Note: the PDK is modified. The flow below ran on ASAP7 with modified .lib files, in which the cells' delays, pin capacitances and power were randomly rescaled. The results are therefore not those of the original ASAP7. The other PDK files (.lef, .gds, wire RC) are unchanged.

**src/rtl/bp_update_queue.sv**
```systemverilog
// Branch predictor update queue: tracks in-flight predictions and trains the PHT strictly in allocation order.
// Optional macro BPQ_RESOLVE_BYPASS_EN: a resolve of the unresolved head commits at the same edge.
module bp_update_queue #(
    parameter int GHR_BITS = 10,
    parameter int DEPTH    = 8,
    localparam int TAG_W   = $clog2(DEPTH)
) (
    input  logic                clk,
    input  logic                rst,
    input  logic                alloc_valid,
    input  logic [GHR_BITS-1:0] alloc_idx,
    input  logic [GHR_BITS-1:0] alloc_ghr,
    input  logic                alloc_pred,
    output logic                alloc_ready,
    output logic [TAG_W-1:0]    alloc_tag,
    input  logic                resolve_valid,
    input  logic [TAG_W-1:0]    resolve_tag,
    input  logic                resolve_taken,
    input  logic                flush,
    output logic                commit_valid,
    output logic                commit_outcome,
    output logic                mispredict,
    output logic [GHR_BITS-1:0] commit_idx,
    output logic [GHR_BITS-1:0] commit_ghr,
    output logic [TAG_W:0]      count
);
    localparam logic [TAG_W:0] PTR_ONE = 1;

    // Pointers carry one extra wrap bit so full and empty are distinguishable.
    logic [TAG_W:0]      head_q, tail_q;
    logic [DEPTH-1:0]    valid_q, resolved_q;
    logic                bubble_q;
    logic [GHR_BITS-1:0] idx_q [DEPTH];
    logic [GHR_BITS-1:0] ghr_q [DEPTH];
    logic [DEPTH-1:0]    pred_q, outcome_q;

    logic                commit_valid_q, commit_outcome_q, mispredict_q;
    logic [GHR_BITS-1:0] commit_idx_q, commit_ghr_q;

    logic [TAG_W-1:0] head_idx, tail_idx;
    logic             head_valid, head_resolved, head_outcome;
    logic             bypass_hit, pop, pop_mispredict, resolve_ok, alloc_fire;

    assign head_idx      = head_q[TAG_W-1:0];
    assign tail_idx      = tail_q[TAG_W-1:0];
    assign head_valid    = valid_q[head_idx];
    assign head_resolved = resolved_q[head_idx];
    assign count         = tail_q - head_q;

`ifdef BPQ_RESOLVE_BYPASS_EN
    assign bypass_hit = resolve_valid && (resolve_tag == head_idx) && head_valid && !head_resolved;
`else
    assign bypass_hit = 1'b0;
`endif

    assign head_outcome   = head_resolved ? outcome_q[head_idx] : resolve_taken;
    assign pop            = !flush && head_valid && (head_resolved || bypass_hit);
    assign pop_mispredict = pop && (pred_q[head_idx] != head_outcome);
    assign resolve_ok     = !flush && resolve_valid && valid_q[resolve_tag] && !resolved_q[resolve_tag];

    // count[TAG_W] is set only when the queue holds exactly DEPTH entries.
    assign alloc_ready = !count[TAG_W] && !flush && !pop_mispredict && !bubble_q;
    assign alloc_tag   = tail_idx;
    assign alloc_fire  = alloc_valid && alloc_ready;

    always_ff @(posedge clk or posedge rst) begin
        if (rst) begin
            head_q           <= '0;
            tail_q           <= '0;
            valid_q          <= '0;
            resolved_q       <= '0;
            bubble_q         <= 1'b0;
            commit_valid_q   <= 1'b0;
            commit_outcome_q <= 1'b0;
            mispredict_q     <= 1'b0;
            commit_idx_q     <= '0;
            commit_ghr_q     <= '0;
        end else if (flush) begin
            valid_q        <= '0;
            tail_q         <= head_q;
            bubble_q       <= 1'b0;
            commit_valid_q <= 1'b0;
        end else begin
            bubble_q       <= pop_mispredict;
            commit_valid_q <= pop;
            // NOTE: later non-blocking writes to the same bit win, so the
            // invalidations below deliberately sit after the alloc/resolve updates.
            if (alloc_fire) begin
                valid_q[tail_idx]    <= 1'b1;
                resolved_q[tail_idx] <= 1'b0;
                tail_q               <= tail_q + PTR_ONE;
            end
            if (resolve_ok) begin
                resolved_q[resolve_tag] <= 1'b1;
            end
            if (pop) begin
                valid_q[head_idx] <= 1'b0;
                head_q            <= head_q + PTR_ONE;
                commit_outcome_q  <= head_outcome;
                mispredict_q      <= pop_mispredict;
                commit_idx_q      <= idx_q[head_idx];
                commit_ghr_q      <= {ghr_q[head_idx][GHR_BITS-2:0], head_outcome};
            end
            if (pop_mispredict) begin
                valid_q <= '0;
                tail_q  <= head_q + PTR_ONE;
            end
        end
    end

    // NOTE: payload storage has no reset; valid_q gates every read of it.
    always_ff @(posedge clk) begin
        if (alloc_fire) begin
            idx_q[tail_idx]  <= alloc_idx;
            ghr_q[tail_idx]  <= alloc_ghr;
            pred_q[tail_idx] <= alloc_pred;
        end
        if (resolve_ok) begin
            outcome_q[resolve_tag] <= resolve_taken;
        end
    end

    assign commit_valid   = commit_valid_q;
    assign commit_outcome = commit_outcome_q;
    assign mispredict     = mispredict_q;
    assign commit_idx     = commit_idx_q;
    assign commit_ghr     = commit_ghr_q;
endmodule

```
**config.mk**
```make
export PLATFORM = asap7
export DESIGN_NAME = bp_update_queue
export DESIGN_NICKNAME = d
export VERILOG_FILES = /design/src/rtl/bp_update_queue.sv
export SDC_FILE = /design/constraint.sdc
export NUM_CORES = 1
export LEC_CHECK = 0
export BUFFER_PORTS_ARGS = -buffer_cell BUFx2_ASAP7_75t_R
export CORE_ASPECT_RATIO = 0.6
export CORE_MARGIN = 1
export CORE_UTILIZATION = 50
export CORNER = TC
export CTS_BUF_LIST = BUFx16f_ASAP7_75t_R
export DETAILED_ROUTE_END_ITERATION = 7
export GPL_ROUTABILITY_DRIVEN = 1
export PLACE_DENSITY = 0.7
export SLEW_MARGIN = 20
export SYNTH_ARGS = -nofsm -noshare
export SYNTH_HDL_FRONTEND = slang
export SYNTH_SLANG_ARGS = --single-unit
export TC_NLDM_LIB_FILES = /design/modified/asap7sc7p5t_AO_RVT_TT_nldm_211120.lib /design/modified/asap7sc7p5t_INVBUF_RVT_TT_nldm_220122.lib /design/modified/asap7sc7p5t_OA_RVT_TT_nldm_211120.lib /design/modified/asap7sc7p5t_SIMPLE_RVT_TT_nldm_211120.lib /design/modified/asap7sc7p5t_SEQ_RVT_TT_nldm_220123.lib
```
**constraint.sdc**
```tcl
# times in ps, capacitances in fF
create_clock -name clk -period 490 [get_ports clk]
set_clock_uncertainty 15 [all_clocks]
set_input_delay 49 -clock clk [delete_from_list [all_inputs] [get_ports clk]]
set_output_delay 49 -clock clk [all_outputs]
set_load 1 [all_outputs]
```
**asap7_excerpts/config.mk**
```make
# Some lines of asap7/config.mk
# The design's config.mk overrides what is set with ?=.
export DONT_USE_CELLS          = *x1p*_ASAP7* *xp*_ASAP7*
export DONT_USE_CELLS          += SDF* ICG*
export MIN_ROUTING_LAYER       ?= M2
export MIN_CLK_ROUTING_LAYER   ?= M4
export MAX_ROUTING_LAYER       ?= M7
```
**asap7_excerpts/tech.lef**
```lef
# Some lines of asap7/lef/asap7_tech_1x_201209.lef
LAYER M1
  TYPE ROUTING ;
  DIRECTION VERTICAL ;
  PITCH 0.036 ;
  WIDTH 0.018 ;
END M1
LAYER M2
  TYPE ROUTING ;
  DIRECTION HORIZONTAL ;
  WIDTH 0.018 ;
  PITCH 0.045 0.036 ;
END M2
LAYER M3
  TYPE ROUTING ;
  DIRECTION VERTICAL ;
  PITCH 0.036 ;
  WIDTH 0.018 ;
END M3
LAYER M4
  TYPE ROUTING ;
  DIRECTION HORIZONTAL ;
  PITCH 0.048 ;
  WIDTH 0.024 ;
END M4
LAYER M5
  TYPE ROUTING ;
  DIRECTION VERTICAL ;
  PITCH 0.048 ;
  WIDTH 0.024 ;
END M5
LAYER M6
  TYPE ROUTING ;
  DIRECTION HORIZONTAL ;
  PITCH 0.064 ;
  WIDTH 0.032 ;
END M6
LAYER M7
  TYPE ROUTING ;
  DIRECTION VERTICAL ;
  PITCH 0.064 ;
  WIDTH 0.032 ;
  TYPE ROUTING ;
  DIRECTION VERTICAL ;
END M7
# Some lines of asap7/lef/asap7sc7p5t_28_R_1x_220121a.lef
SITE asap7sc7p5t
  CLASS CORE ;
  SIZE 0.054 BY 0.270 ;
END asap7sc7p5t
```
**asap7_excerpts/setRC.tcl**
```tcl
# Some lines of asap7/setRC.tcl
# Resistance in kohm and capacitance in fF, per um of wire. Final timing uses extracted values instead.
set_layer_rc -layer M2 -resistance 4.62311E-02 -capacitance 1.84542E-01
set_layer_rc -layer M3 -resistance 3.63251E-02 -capacitance 1.53955E-01
set_layer_rc -layer M4 -resistance 2.03083E-02 -capacitance 1.89434E-01
set_layer_rc -layer M5 -resistance 1.93005E-02 -capacitance 1.71593E-01
set_layer_rc -layer M6 -resistance 1.18619E-02 -capacitance 1.76146E-01
set_layer_rc -layer M7 -resistance 1.25311E-02 -capacitance 1.47030E-01
set_wire_rc -signal -resistance 3.23151E-02 -capacitance 1.73323E-01
set_wire_rc -clock -resistance 5.13971E-02 -capacitance 1.44549E-01
```
**asap7_excerpts/modified/cells.lib**
```liberty
/* modified .lib: these are not the original PDK's values */
/* An excerpt, not the whole library; the values are the modified ones that the flow read. Cells:
   for some kinds of gate, the type with the most total area after synthesis (run 1). Some cells of
   the worst setup path after layout (run 1) are included. Delay tables are given for some arcs of
   that path, cut to the rows and columns near its slews and loads. Of an arc's conditions, only
   those that set its delay on the path are kept. Further tables are examples, with their first few
   index points only. Units and nominal conditions, the same in each file, are given once. Other
   cells, attributes and tables are omitted. */
/* /design/modified/asap7sc7p5t_AO_RVT_TT_nldm_211120.lib (modified) */
library (asap7sc7p5t_AO_RVT_TT_nldm_211120) {
  delay_model : table_lookup;
  capacitive_load_unit (1,ff);
  leakage_power_unit : "1pW";
  time_unit : "1ps";
  voltage_unit : "1V";
  nom_voltage : 0.7;
  lu_table_template (delay_template_7x7_x1) {
    variable_1 : input_net_transition;
    variable_2 : total_output_net_capacitance;
  }
  power_lut_template (power_template_7x7_x1) {
    variable_1 : input_transition_time;
    variable_2 : total_output_net_capacitance;
  }
  cell (AO21x1_ASAP7_75t_R) {
    area : 0.08748;
    leakage_power () {
      value : 152.88;
    }
    pin (Y) {
      direction : output;
      function : "(A1 * A2) + (B)";
      timing () {
        related_pin : "B";
        timing_sense : positive_unate;
        timing_type : combinational;
        when : "(!A1 * A2)";
        cell_fall (delay_template_7x7_x1) {
          index_1 ("10, 20");
          index_2 ("0.72, 1.44, 2.88");
          values ( \
            "19.8526, 22.5989, 27.3361", \
            "22.1557, 24.8837, 29.6287" \
          );
        }
      }
      internal_power () {
        related_pin : "B";
        when : "(!A1 * !A2)";
        rise_power (power_template_7x7_x1) {
          index_1 ("5, 10, 20");
          index_2 ("0.72, 1.44");
          values ( \
            "0.0798469, 0.0830495", \
            "0.0765605, 0.0795822", \
            "0.0733404, 0.0758872" \
          );
        }
      }
    }
    pin (A1) {
      direction : input;
      capacitance : 0.44482;
    }
    pin (A2) {
      direction : input;
      capacitance : 0.456016;
    }
    pin (B) {
      direction : input;
      capacitance : 0.45659;
    }
  }
}
/* /design/modified/asap7sc7p5t_INVBUF_RVT_TT_nldm_220122.lib (modified) */
library (asap7sc7p5t_INVBUF_RVT_TT_nldm_211120) {
  lu_table_template (delay_template_7x7_x1) {
    variable_1 : input_net_transition;
    variable_2 : total_output_net_capacitance;
  }
  power_lut_template (power_template_7x7_x1) {
    variable_1 : input_transition_time;
    variable_2 : total_output_net_capacitance;
  }
  cell (BUFx2_ASAP7_75t_R) {
    area : 0.0729;
    leakage_power () {
      value : 208.732;
    }
    pin (Y) {
      direction : output;
      function : "A";
      internal_power () {
        related_pin : "A";
        rise_power (power_template_7x7_x1) {
          index_1 ("5, 10");
          index_2 ("1.44, 2.88, 5.76");
          values ( \
            "0.218979, 0.229451, 0.238907", \
            "0.214386, 0.223989, 0.234698" \
          );
        }
      }
    }
    pin (A) {
      direction : input;
      capacitance : 0.512908;
    }
  }
  cell (BUFx3_ASAP7_75t_R) {
    area : 0.08748;
    pin (Y) {
      direction : output;
      function : "A";
      timing () {
        related_pin : "A";
        timing_sense : positive_unate;
        timing_type : combinational;
        cell_fall (delay_template_7x7_x1) {
          index_1 ("80, 160, 320");
          index_2 ("2.88, 5.76");
          values ( \
            "23.9776, 26.4698", \
            "31.3381, 34.037", \
            "41.2899, 44.3382" \
          );
        }
      }
    }
    pin (A) {
      direction : input;
      capacitance : 0.604406;
    }
  }
  cell (BUFx6f_ASAP7_75t_R) {
    area : 0.1458;
    pin (Y) {
      direction : output;
      function : "A";
      timing () {
        related_pin : "A";
        timing_sense : positive_unate;
        timing_type : combinational;
        cell_fall (delay_template_7x7_x1) {
          index_1 ("20, 40");
          index_2 ("23.04, 46.08");
          values ( \
            "20.7108, 28.5223", \
            "24.5595, 32.3606" \
          );
        }
      }
    }
    pin (A) {
      direction : input;
      capacitance : 1.15476;
    }
  }
  cell (INVx1_ASAP7_75t_R) {
    area : 0.04374;
    leakage_power () {
      value : 56.7863;
    }
    pin (Y) {
      direction : output;
      function : "!A";
    }
    pin (A) {
      direction : input;
      capacitance : 0.60133;
    }
  }
  cell (INVx3_ASAP7_75t_R) {
    area : 0.0729;
    pin (Y) {
      direction : output;
      function : "!A";
      timing () {
        related_pin : "A";
        timing_sense : negative_unate;
        timing_type : combinational;
        cell_rise (delay_template_7x7_x1) {
          index_1 ("20, 40");
          index_2 ("1.44, 2.88");
          values ( \
            "10.0388, 12.9916", \
            "13.3602, 17.595" \
          );
        }
      }
    }
    pin (A) {
      direction : input;
      capacitance : 1.71385;
    }
  }
}
/* /design/modified/asap7sc7p5t_OA_RVT_TT_nldm_211120.lib (modified) */
library (asap7sc7p5t_OA_RVT_TT_nldm_211120) {
  lu_table_template (delay_template_7x7_x1) {
    variable_1 : input_net_transition;
    variable_2 : total_output_net_capacitance;
  }
  cell (OA211x2_ASAP7_75t_R) {
    area : 0.11664;
    leakage_power () {
      value : 321.645;
    }
    pin (Y) {
      direction : output;
      function : "(A1 * B * C) + (A2 * B * C)";
    }
    pin (A1) {
      direction : input;
      capacitance : 0.361188;
    }
    pin (A2) {
      direction : input;
      capacitance : 0.382512;
    }
    pin (B) {
      direction : input;
      capacitance : 0.291421;
    }
    pin (C) {
      direction : input;
      capacitance : 0.299296;
    }
  }
  cell (OAI21x1_ASAP7_75t_R) {
    area : 0.11664;
    pin (Y) {
      direction : output;
      function : "(!A1 * !A2) + (!B)";
      timing () {
        related_pin : "B";
        timing_sense : negative_unate;
        timing_type : combinational;
        when : "(!A1 * A2)";
        cell_fall (delay_template_7x7_x1) {
          index_1 ("5, 10, 20, 40");
          index_2 ("11.52, 23.04");
          values ( \
            "29.073, 53.1811", \
            "30.1635, 54.3662", \
            "32.6227, 56.6582", \
            "37.5756, 61.5545" \
          );
        }
      }
    }
    pin (A1) {
      direction : input;
      capacitance : 0.823176;
    }
    pin (A2) {
      direction : input;
      capacitance : 0.704848;
    }
    pin (B) {
      direction : input;
      capacitance : 0.925511;
    }
  }
}
/* /design/modified/asap7sc7p5t_SIMPLE_RVT_TT_nldm_211120.lib (modified) */
library (asap7sc7p5t_SIMPLE_RVT_TT_nldm_211120) {
  lu_table_template (delay_template_7x7_x1) {
    variable_1 : input_net_transition;
    variable_2 : total_output_net_capacitance;
  }
  cell (AND3x1_ASAP7_75t_R) {
    area : 0.08748;
    pin (Y) {
      direction : output;
      function : "(A * B * C)";
      timing () {
        related_pin : "B";
        timing_sense : positive_unate;
        timing_type : combinational;
        cell_fall (delay_template_7x7_x1) {
          index_1 ("5, 10, 20");
          index_2 ("0.72, 1.44");
          values ( \
            "11.6171, 13.7476", \
            "13.0881, 15.2274", \
            "15.8066, 17.9508" \
          );
        }
      }
    }
    pin (A) {
      direction : input;
      capacitance : 0.589755;
    }
    pin (B) {
      direction : input;
      capacitance : 0.553015;
    }
    pin (C) {
      direction : input;
      capacitance : 0.55229;
    }
  }
  cell (AND4x1_ASAP7_75t_R) {
    area : 0.10206;
    leakage_power () {
      value : 136.349;
    }
    pin (Y) {
      direction : output;
      function : "(A * B * C * D)";
    }
    pin (A) {
      direction : input;
      capacitance : 0.59462;
    }
    pin (B) {
      direction : input;
      capacitance : 0.552521;
    }
    pin (C) {
      direction : input;
      capacitance : 0.549304;
    }
    pin (D) {
      direction : input;
      capacitance : 0.567779;
    }
  }
  cell (FAx1_ASAP7_75t_R) {
    area : 0.20412;
    leakage_power () {
      value : 331.015;
    }
    pin (CON) {
      direction : output;
      function : "(!A * !B) + (!A * !CI) + (!B * !CI)";
      timing () {
        related_pin : "A";
        timing_sense : negative_unate;
        timing_type : combinational;
        cell_rise (delay_template_7x7_x1) {
          index_1 ("5, 10, 20");
          index_2 ("0.72, 1.44");
          values ( \
            "15.3491, 19.8518", \
            "16.6277, 21.1733", \
            "18.9154, 23.4553" \
          );
        }
      }
    }
    pin (SN) {
      direction : output;
      function : "(A * B * !CI) + (A * !B * CI) + (!A * B * CI) + (!A * !B * !CI)";
    }
    pin (A) {
      direction : input;
      capacitance : 1.42503;
    }
    pin (B) {
      direction : input;
      capacitance : 1.55743;
    }
    pin (CI) {
      direction : input;
      capacitance : 1.16568;
    }
  }
  cell (NAND2x1_ASAP7_75t_R) {
    area : 0.08748;
    leakage_power () {
      value : 130.467;
    }
    pin (Y) {
      direction : output;
      function : "(!A) + (!B)";
      timing () {
        related_pin : "A";
        timing_sense : negative_unate;
        timing_type : combinational;
        cell_rise (delay_template_7x7_x1) {
          index_1 ("5, 10");
          index_2 ("0.72, 1.44, 2.88");
          values ( \
            "6.22626, 8.00478, 11.4737", \
            "7.2555, 9.0924, 12.5497" \
          );
        }
      }
    }
    pin (A) {
      direction : input;
      capacitance : 0.722834;
    }
    pin (B) {
      direction : input;
      capacitance : 0.722942;
    }
  }
  cell (NOR2x1_ASAP7_75t_R) {
    area : 0.08748;
    leakage_power () {
      value : 146.892;
    }
    pin (Y) {
      direction : output;
      function : "(!A * !B)";
      timing () {
        related_pin : "A";
        timing_sense : negative_unate;
        timing_type : combinational;
        cell_rise (delay_template_7x7_x1) {
          index_1 ("5, 10, 20");
          index_2 ("0.72, 1.44");
          values ( \
            "9.02126, 11.7484", \
            "10.4828, 13.2314", \
            "12.8032, 15.8618" \
          );
        }
      }
    }
    pin (A) {
      direction : input;
      capacitance : 0.86117;
    }
    pin (B) {
      direction : input;
      capacitance : 0.874775;
    }
  }
  cell (OR3x1_ASAP7_75t_R) {
    area : 0.08748;
    leakage_power () {
      value : 212.391;
    }
    pin (Y) {
      direction : output;
      function : "(A) + (B) + (C)";
      timing () {
        related_pin : "A";
        timing_sense : positive_unate;
        timing_type : combinational;
        cell_rise (delay_template_7x7_x1) {
          index_1 ("5, 10");
          index_2 ("0.72, 1.44");
          values ( \
            "8.11587, 9.98265", \
            "9.13804, 11.0013" \
          );
        }
      }
    }
    pin (A) {
      direction : input;
      capacitance : 0.579679;
    }
    pin (B) {
      direction : input;
      capacitance : 0.542001;
    }
    pin (C) {
      direction : input;
      capacitance : 0.542281;
    }
  }
  cell (TIEHIx1_ASAP7_75t_R) {
    area : 0.04374;
    leakage_power () {
      value : 1.78874;
    }
    pin (H) {
      direction : output;
      function : "1";
    }
  }
  cell (XNOR2x2_ASAP7_75t_R) {
    area : 0.16038;
    leakage_power () {
      value : 376.094;
    }
    pin (Y) {
      direction : output;
      function : "(A * B) + (!A * !B)";
      timing () {
        related_pin : "A";
        timing_sense : positive_unate;
        timing_type : combinational;
        when : "B";
        cell_rise (delay_template_7x7_x1) {
          index_1 ("5, 10");
          index_2 ("1.44, 2.88");
          values ( \
            "18.3222, 21.4143", \
            "19.2882, 22.3799" \
          );
        }
      }
    }
    pin (A) {
      direction : input;
      capacitance : 1.03101;
    }
    pin (B) {
      direction : input;
      capacitance : 0.996769;
    }
  }
}
/* /design/modified/asap7sc7p5t_SEQ_RVT_TT_nldm_220123.lib (modified) */
library (asap7sc7p5t_SEQ_RVT_TT_nldm_220123) {
  lu_table_template (delay_template_7x7) {
    variable_1 : input_net_transition;
    variable_2 : total_output_net_capacitance;
  }
  power_lut_template (passive_power_template_7x1) {
    variable_1 : input_transition_time;
  }
  cell (DFFASRHQNx1_ASAP7_75t_R) {
    area : 0.37908;
    pin (QN) {
      direction : output;
      function : "IQN";
      timing () {
        related_pin : "CLK";
        timing_sense : non_unate;
        timing_type : rising_edge;
        cell_fall (delay_template_7x7) {
          index_1 ("10, 20");
          index_2 ("1.44, 2.88, 5.76");
          values ( \
            "52.675, 60.672, 72.4896", \
            "55.6309, 63.6295, 75.4492" \
          );
        }
      }
    }
    pin (CLK) {
      direction : input;
      capacitance : 0.495302;
    }
    pin (D) {
      direction : input;
      capacitance : 0.600997;
    }
    pin (RESETN) {
      direction : input;
      capacitance : 0.791575;
    }
    pin (SETN) {
      direction : input;
      capacitance : 1.15501;
    }
    ff (IQN,IQNN) {
      clear : "!SETN";
      clocked_on : "CLK";
      next_state : "!D";
      preset : "!RESETN";
    }
  }
  cell (DFFHQNx1_ASAP7_75t_R) {
    area : 0.2916;
    leakage_power () {
      value : 310.145;
    }
    pin (QN) {
      direction : output;
      function : "IQN";
    }
    pin (CLK) {
      direction : input;
      capacitance : 0.507968;
      internal_power () {
        when : "(!D * !QN)";
        fall_power (passive_power_template_7x1) {
          index_1 ("5, 10, 20");
          values ( \
            "0.631221, 0.627446, 0.620957" \
          );
        }
      }
    }
    pin (D) {
      direction : input;
      capacitance : 0.59794;
    }
    ff (IQN,IQNN) {
      clocked_on : "CLK";
      next_state : "!D";
    }
  }
}
```
(results with the modified .lib)
Word level (Yosys, flattened, before mapping)
Memory sizes are Yosys's and may differ from the RTL's. A register that Yosys moved wholly into a read port is not among the register bits.
Cells that the tools add are included.
- bits in registers: 54
- bits in writable memories: 160
- bits of input ports: 30
- output and inout port bits: 31
- word-level logic and storage cells: 86
- memories: 2
- memories (name ; words ; width ; rd ports ; clocked after Yosys merged registers in ; wr ports ; line ; RTL):
    ghr_q ; 8 ; 10 ; 1 ; 1 ; 1 ; 34 ; logic [GHR_BITS-1:0] ghr_q [DEPTH];
    idx_q ; 8 ; 10 ; 1 ; 1 ; 1 ; 33 ; logic [GHR_BITS-1:0] idx_q [DEPTH];
- $add $sub $neg: 3
- magnitude comparators: 6
- eq/ne operators: 1
- muxes and demuxes: 36
- bitwise operators: 7
- reductions and logical operators: 20
- operator list (cell ; count):
    8-bit two-way mux ; 8
    1-bit binary-select mux with 3-bit select ; 6
    8-bit bitwise AND ; 2
    8-bit bitwise mux ; 2
    8-bit NOT ; 2
    8-bit OR ; 2
    1-bit two-way mux ; 14
    1-bit logical AND ; 13
    3-bit by 4-bit < comparator with 1-bit output (second input constant) ; 3
    4-bit two-way mux ; 3
    1-bit demux with 3-bit select ; 3
    3-bit by 1-bit >= comparator with 1-bit output (second input constant) ; 3
    4-bit by 1-bit adder with 4-bit output (second input constant) ; 2
    1-bit logical NOT ; 5
    4-bit subtractor ; 1
    3-bit nonzero test ; 1
    2-bit AND reduction ; 1
    1-bit != test ; 1
    1-bit NOT ; 1

Logic depth before layout (Yosys ltp)
Gate-level depths: netlist (run 1).
- depth in word-level cells: 15
- depth in mapped cells: 16
- depth with buffers taken out: 12

Worst setup path after synthesis (run 1)
No wires, ideal clock.
- path kind: register -> register
- start: register head_q[1]
- end: memory ghr_q[1][0]
- arrival: 340.4 ps
- data required time: 458.7 ps
- setup slack: 118.3 ps
- cell stages (with the launch flop): 16
- path buffers: 5
- period minus slack after synthesis: 371.7 ps
- cells stage by stage: DFFASRHQNx1 > BUFx6f > INVx1 > BUFx2 > BUFx2 > FAx1 > INVx1 > FAx1 > XNOR2x2 > XNOR2x2 > AND3x1 > BUFx2 > AND4x1 > BUFx2 > AND4x1 > AO21x1
- cells in the longest elaborated chain, start to end: 11
- elaborated cells on any way between the ends: 22
- RTL lines (element ; line ; RTL):
    start: declaration ; 30 ; logic [TAG_W:0] head_q, tail_q;
    start signal: assignment ; 98 ; head_q <= head_q + PTR_ONE;
    1-bit binary-select mux with 3-bit select, on equally long branches ; 56, 46, 47 ;
    1-bit two-way mux, on equally long branches ; 56, 46, 47 ;
    1-bit two-way mux / 1-bit logical AND (equally long branches) ; 56, 57 ;
    1-bit != test / 1-bit logical AND (equally long branches) ; 58, 57 ;
    1-bit logical AND ; 58 ; assign pop_mispredict = pop && (pred_q[head_idx] != head_outcome);
    1-bit logical NOT ; 62 ; assign alloc_ready = !count[TAG_W] && !flush && !pop_mispredict && !bubble_q;
    1-bit logical AND (*) (2 in a row) ; 62 ;
    1-bit logical AND (*) ; 64 ; assign alloc_fire = alloc_valid && alloc_ready;
    1-bit two-way mux (*) ; 113 ; if (alloc_fire) begin
    1-bit two-way mux (not written as such) (*) ; 115 ; ghr_q[tail_idx] <= alloc_ghr;
    end: declaration ; 34 ;
Mark *: on every way between the ends. The rest lies on a longest branch, timed or not. The select of a mux whose other input is x is not followed.

Worst setup path in the final report (run 1)
- start: register head_q[0]
- end: output port alloc_ready
- cells in the longest elaborated chain, start to end: 8
- elaborated cells on any way between the ends: 19
- RTL lines (element ; line ; RTL):
    1-bit binary-select mux with 3-bit select, on equally long branches ; 56, 46, 47 ;
    1-bit two-way mux, on equally long branches ; 56, 46, 47 ;
    1-bit two-way mux / 1-bit logical AND (equally long branches) ; 56, 57 ;
    1-bit != test / 1-bit logical AND (equally long branches) ; 58, 57 ;
    1-bit logical AND ; 58 ;
    1-bit logical NOT ; 62 ;
    1-bit logical AND (*) (2 in a row) ; 62 ;
    end: declaration ; 14 ; output logic alloc_ready,
Marked as above.

Use of the excerpt's cells after synthesis (run 1)
- instances and area (cell ; count ; area (sq um)):
    DFFHQNx1 ; 168 ; 48.989
    DFFASRHQNx1 ; 47 ; 17.817
    BUFx2 ; 187 ; 13.632
    AO21x1 ; 151 ; 13.209
    AND4x1 ; 129 ; 13.166
    OA211x2 ; 93 ; 10.848
    INVx1 ; 208 ; 9.098
    NAND2x1 ; 98 ; 8.573
    OR3x1 ; 56 ; 4.899
    OAI21x1 ; 16 ; 1.866
    AND3x1 ; 14 ; 1.225
    XNOR2x2 ; 4 ; 0.642
    NOR2x1 ; 6 ; 0.525
    FAx1 ; 2 ; 0.408
    BUFx3 ; 4 ; 0.350
    BUFx6f ; 2 ; 0.292
    INVx3 ; 1 ; 0.073
    TIEHIx1 ; 1 ; 0.044
    other types (19) ; 182 ; 20.120
    all cells ; 1369 ; 165.775

Worst setup path after layout (run 1), arc by arc
With extracted wires. A load is pins plus wire; the timer also models wire resistance, so a delay can differ from the table's value at that load.
- path kind: register -> output
- clock arrival at the launching flip-flop: 41.0 ps
- arcs (cell ; arc ; edges ; wire delay to the input (ps) ; slew at the input (ps) ; load (fF) ; cell delay (ps)):
    DFFASRHQNx1 ; CLK -> QN ; rise -> fall ; 0.0 ; 12.8 ; 1.82 ; 55.6
    BUFx6f ; A -> Y ; fall -> fall ; 0.1 ; 27.2 ; 45.71 ; 17.8
    BUFx24 ; A -> Y ; fall -> fall ; 18.0 ; 69.1 ; 78.54 ; 28.6
    AND2x2 ; B -> Y ; fall -> fall ; 78.5 ; 247.7 ; 0.53 ; 47.9
    AO21x1 ; B -> Y ; fall -> fall ; 0.0 ; 12.1 ; 0.50 ; 19.5
    OA22x2 ; B1 -> Y ; fall -> fall ; 0.0 ; 7.9 ; 2.40 ; 21.4
    AO221x2 ; A1 -> Y ; fall -> fall ; 0.7 ; 12.0 ; 3.53 ; 38.0
    INVx3 ; A -> Y ; fall -> rise ; 1.0 ; 22.4 ; 1.72 ; 11.0
    OAI21x1 ; B -> Y ; rise -> fall ; 0.1 ; 11.9 ; 18.24 ; 41.1
    BUFx3 ; A -> Y ; fall -> fall ; 2.5 ; 94.5 ; 5.43 ; 27.4
    AND3x1 ; B -> Y ; fall -> fall ; 0.4 ; 12.4 ; 0.71 ; 13.7
    BUFx2 ; A -> Y ; fall -> fall ; 0.1 ; 8.6 ; 1.18 ; 11.6
- arrival: 476.1 ps
- data required time: 426.0 ps
- setup slack: -50.1 ps

(results with the modified .lib)
==> impl_metrics.yaml, run 1 <==
synthesis:
  synthArstFlopShare: 0.219
  synth-main-ff-cell: "DFFHQNx1"
  synth_top_area_share: 0.296
  synth_cells: 1369
  synthDistinctLibCells: 37
  yosysSeqAreaShare: 0.403
  yosysWarnings: 1
  synth_top_area_cell: "DFFHQNx1"
  synth_area_leaders: "DFFHQNx1, DFFASRHQNx1, BUFx2, AO21x1, AND4x1"
  yosys-top-cells-count: "INVx1, BUFx2, DFFHQNx1"
  syn_area_um2: 166
  yosysMostFrequentCell: "INVx1"
  ys_ff_latch: 215
  avgSynthCellArea_um2: 0.121
worst_setup_path:
  crit_path_start: "head_q[0]"
  rrSetupSlack_ps: -47
  r2r_start: "head_q[0]"
  slowest_delay_ps: 56
  cp.required_ps: 426
  crit_family: "compound AO/OA/AOI/OAI gates"
  cp.depth: 11
  crit_path_end: "alloc_ready"
  start_kind: "flop"
  cp_max_fo: 116
  worstRegToRegCells: 12
  crit_buf_inv: 5
  cp_cell_sequence: "BUFx6f -> BUFx24 -> AND2x2 -> AO21x1 -> OA22x2 -> AO221x2 -> INVx3 -> OAI21x1 -> BUFx3 -> AND3x1 -> BUFx2"
  crit_type: "reg2out"
  r2r_end: "ghr_q[0][5]"
  worstPathArrival_ps: 476
  critPathCaptureType: "output pin"
  slowest_stage: "DFFASRHQNx1"
timing:
  final.period_utilization: 1.10
  slew_viol_final: 0
  rsz0062_at_grt: "false"
  fmax_ghz: 1.85
  hold_viol: 0
  period_needed_ps: 540
  fin_tns_setup_ps: -5126
  setup_violations: 177
  slew_headroom: 0.205
  layout_setup_ws_ps: -50.1
  worst_pin_slew_ps: 255
routing:
  wl_per_cell_um: 2.72
  drt_iter0_drc: 399
  viasPerCell: 8.53
  antenna_left: 0
  wl_m3_mm: 1.69
  wl_m4_um: 476
  drt_pass1_iterations: 4
  drcViolationCount: 0
  vias: 12200
  m2_length_mm: 1.65
  wl_mm: 3.89
power_and_ir_drop:
  p_total_uw: 2840
  ir_drop_mv: 5.01
  p_leak_uw: 0.208
  p_per_area_nw_per_um2: 16800
global_route:
  grt_pass1_wl_mm: 5.83
  grt_pass1_vias: 10300
  grt_util_all_layers: 0.111
  grt_max_degree: 177
  overflow: 0
final_layout:
  antennaDiodeCount: 0
  layout.nets: 1354
  final_util: 0.522
  final_area_um2: 168
  drive_above_1_share: 0.241
  layout.cells.non_filler: 1431
  synthToLayoutAreaGrowth_pct: 1.53
floorplanning:
  die_height_um: 16.1
  ioPinCount: 61
  fp-row-count: 51
  core_um2: 323
  die-area_um2: 411
  start_util: 0.514
  fp.dieW_um: 25.5
status:
  outcome: "finished, violations left"
  violations: "setup timing"
placed_design:
  placed_cell_area_um2: 163
  dp_cells: 1408
  place_congestion: 0.565
  dp_hpwl_mm: 2.32
  numPortBuffers: 59
clock_tree:
  cts-resized-gates: 0
  cts.htree.levels: 1
  clockBufferDepth: 3
  cts_setup_buffers: 0
  clk_pin_slew_ps: 14
  ctsHoldBuffers: 0
  cts_buffers: 13
  root_buffer: "BUFx16f"
  clkLatencyLatePin_ps: 42
  cts_tree: "built"
  cts_sinks: 215
hold_path:
  hp-start: "resolve_taken"
  hold_path.class: "in2reg"
job:
  maxCapViolations: 0
cell type report:
class,instances,area (um^2)
inverters,210,9.27
multi-input cells,747,75.1
tie cells,47,2.06
well taps,102,2.97
repair buffers,88,7.25
clock inverters,9,0.714
flip-flops and latches,215,66.8
fillers,1703,154
clock buffers,13,4.17
placed cells by master, fill, tap and decap left out, types with 5 or more instances in the layout:
master / synthesis / layout
INVx1: 208 / 206
DFFHQNx1: 168 / 168
AO21x1: 151 / 151
AND4x1: 129 / 129
NAND2x1: 98 / 98
OA211x2: 93 / 93
OA21x2: 70 / 70
BUFx2: 187 / 59
OR3x1: 56 / 56
DFFASRHQNx1: 47 / 47
TIEHIx1: 1 / 47
OR4x1: 43 / 43
BUFx3: 4 / 27
AND2x2: 19 / 19
OAI21x1: 16 / 16
AND3x1: 14 / 14
BUFx16f: 0 / 13
OR2x2: 11 / 11
INVx2: 1 / 6
NOR2x1: 6 / 6
NAND3x1: 6 / 6
AOI221x1: 6 / 6
INVx3: 1 / 5
sequential cells by signal, summed over array words and instances, names as in the netlist:
name          flops
bubble_q          1
commit_ghr       10
commit_idx       10
commit_valid      1
ghr_q            72
head_q            4
idx_q            80
mispredict        1
outcome_q         8
pred_q            8
resolved_q        8
tail_q            4
valid_q           8
kinds of logic after synthesis:
logic type | Yosys count | synth area share
buf+inv | 406 | 0.144
simple gates | 384 | 0.221
compound gates | 353 | 0.222
flops | 215 | 0.403
xor+xnor | 8 | 0.00774
fa+ha+maj | 2 | 0.00246
other cells | 1 | 0.000264
worst reg2reg max path: stages (launching register included):
cell and delay (ps):
DFFASRHQNx1 56, BUFx6f 18, BUFx24 47, AND2x2 126, AO21x1 20, OA22x2 21
AO221x2 39, INVx3 12, OAI21x1 41, INVx2 44, BUFx3 34, OR4x1 38
OA21x2 15
where the power goes:
group	total, uW	internal [uW]	switching, uW
Combinational	1250	692	562
Clock	445	245	200
Sequential	1140	1030	109
worst min path at each step:
stage,cells after the start,slack (ps),end
2_1_floorplan,1,30,commit_ghr[0]
3_3_place_gp,1,32,commit_ghr[0]
3_5_place_dp,1,32,commit_ghr[0]
4_1_cts,2,11,outcome_q[7]
5_1_grt,2,10,outcome_q[7]
6_report,2,13,outcome_q[3]
routing by layer:
layer	vias to the layer above	GRT usage	share of wire
M1	4463	-	-
M2	6741	0.310	0.42
M3	928	0.197	0.44
M4	74	0.0237	0.12
M5	0	0.0135	0.018
M6	0	0	0
M7	-	0	0
stage by stage:
| step | hold slack (ps) | setup slack [ps] |
|---|---|---|
| 3_3_place_gp | 31.7 | 62.6 |
| 6_report | 12.8 | -50.1 |
| 5_1_grt | 10.1 | 10.7 |
| 2_1_floorplan | 29.6 | 118 |
| 3_5_place_dp | 31.9 | 58.0 |
| 4_1_cts | 10.7 | 45.2 |
No activity file was read; power rests on OpenSTA's default activity.
==> inputs of run 2 (changes only) <==
Settings changed: CTS_BUF_LIST BUFx16f_ASAP7_75t_R to default.
(results with the modified .lib)
==> run 2 against run 1 <==
The flow still finishes with violations (setup timing). Clock power shrank 2%. Flip-flop and latch count is the same. Combinational power is essentially flat. Critical path type unchanged. Largest cell class unchanged. Largest power group unchanged.
==> impl_metrics.yaml, run 2 (synthesized netlist as in run 1, its figures left out) <==
status:
  outcome: "finished, violations left"
  violations: "setup timing"
routing:
  viasPerCell: 8.51
  wl_per_cell_um: 2.71
  antenna_left: 0
  drt_iter0_drc: 384
  vias: 12200
  wl_mm: 3.87
  drcViolationCount: 0
  drt_pass1_iterations: 4
worst_setup_path:
  worstPathArrival_ps: 475
  slowest_stage: "DFFASRHQNx1"
  cp_max_fo: 116
  slowest_delay_ps: 56
  cp_cell_sequence: "BUFx6f -> BUFx24 -> AND2x2 -> AO21x1 -> OA22x2 -> AO221x2 -> INVx3 -> OAI21x1 -> BUFx3 -> AND3x1 -> BUFx2"
  cp.required_ps: 426
  start_kind: "flop"
  critPathCaptureType: "output pin"
  crit_type: "reg2out"
floorplanning:
  core_um2: 323
  fp-row-count: 51
  fp.dieW_um: 25.5
  start_util: 0.514
  die-area_um2: 411
  ioPinCount: 61
  die_height_um: 16.1
final_layout:
  synthToLayoutAreaGrowth_pct: 1.46
  fillers: 1700
  top_register: "idx_q"
  layout.nets: 1354
  antennaDiodeCount: 0
  final_cell_mix: "INVx1, DFFHQNx1, AO21x1"
  final_area_um2: 168
  drive_above_1_share: 0.241
  final_util: 0.521
  largest_reg_flops: 80
  final_common_cell: "INVx1"
  reg.largest.list: "idx_q (80), ghr_q (72)"
  layout.cells.non_filler: 1431
timing:
  layout_setup_ws_ps: -48.7
  fin_tns_setup_ps: -3493
  period_needed_ps: 539
  rsz0062_at_grt: "false"
  slew_viol_final: 0
  hold_viol: 0
  fmax_ghz: 1.86
  worst_pin_slew_ps: 225
  setup_violations: 168
  slew_headroom: 0.297
  final.period_utilization: 1.10
placed_design:
  dp_hpwl_mm: 2.32
  numPortBuffers: 59
  pre_cts_ws_ps: 58.0
  place_congestion: 0.565
  dp_cells: 1408
  placed_cell_area_um2: 163
hold_path:
  hold_path.class: "in2reg"
global_route:
  overflow: 0
  grt_util_all_layers: 0.111
  grt_pass1_vias: 10300
  grt_pass1_wl_mm: 5.82
  grt_max_degree: 177
clock_tree:
  root_buffer: "BUFx8"
  cts-resized-gates: 0
  cts_buffers: 13
  ctsHoldBuffers: 0
  clk_pin_slew_ps: 14
  cts_tree: "built"
  cts_sinks: 215
  clockBufferDepth: 3
  cts_setup_buffers: 0
  cts.htree.levels: 1
  clkLatencyLatePin_ps: 50
power_and_ir_drop:
  p_leak_uw: 0.208
  p_per_area_nw_per_um2: 16800
  ir_drop_mv: 5.10
job:
  maxCapViolations: 0
## run 2: cell count changes in the layout (fill, tap and decap cells not counted), sizes merged
cell	delta
INV	-4
BUF	+4
## run 2: cell type report
class | count | area (um^2) | share of cell area
tap | 102 | 2.97 | 0.0177
tie | 47 | 2.06 | 0.0122
clock inverter | 5 | 0.481 | 0.00286
inverter | 210 | 9.27 | 0.0551
timing repair buffer | 88 | 7.25 | 0.0431
sequential | 215 | 66.8 | 0.397
clock buffer | 17 | 4.29 | 0.0255
multi-input combinational | 747 | 75.1 | 0.446
## run 2: through the flow
stage	hold slack, ps	total power (uW)
global route	2.91	2900
global placement	31.7	2370
finish	4.29	2820
floorplan	29.6	2320
CTS	3.96	2800
detailed placement	31.9	2380
## run 2: layer usage
metal / vias up / track usage / routed length, um
M7: - / 0 / 0
M2: 6716 / 0.309 / 1630
M4: 80 / 0.0240 / 491
M5: 0 / 0.0150 / 77
M1: 4463 / - / -
M6: 0 / 0 / 0
M3: 913 / 0.197 / 1680
## run 2: critical path, delay by kind of cell, from the launching register on
kind | cells | cell delay (ps)
compound gates | 4 | 120
buf+inv | 5 | 97
simple gates | 2 | 59
flops | 1 | 56
## run 2: path summary, 6_finish.rpt
check	start	to	slack [ps]	depth (start not counted)
min in group asynchronous	rst	commit_valid	7	3
max in group asynchronous	rst	tail_q[2]	417	3
min reg2reg	commit_ghr[0]	commit_ghr[0]	31	1
min	resolve_taken	outcome_q[7]	4	2
max	head_q[0]	alloc_ready	-49	11
max reg2reg	head_q[0]	ghr_q[0][5]	-40	12
## run 2: power by group
group          switching [uW]  internal [uW]  leakage [uW]
registers                 109           1030        0.0622
clock network             197            238        0.0107
logic                     560            690         0.135
total                     866           1960         0.208
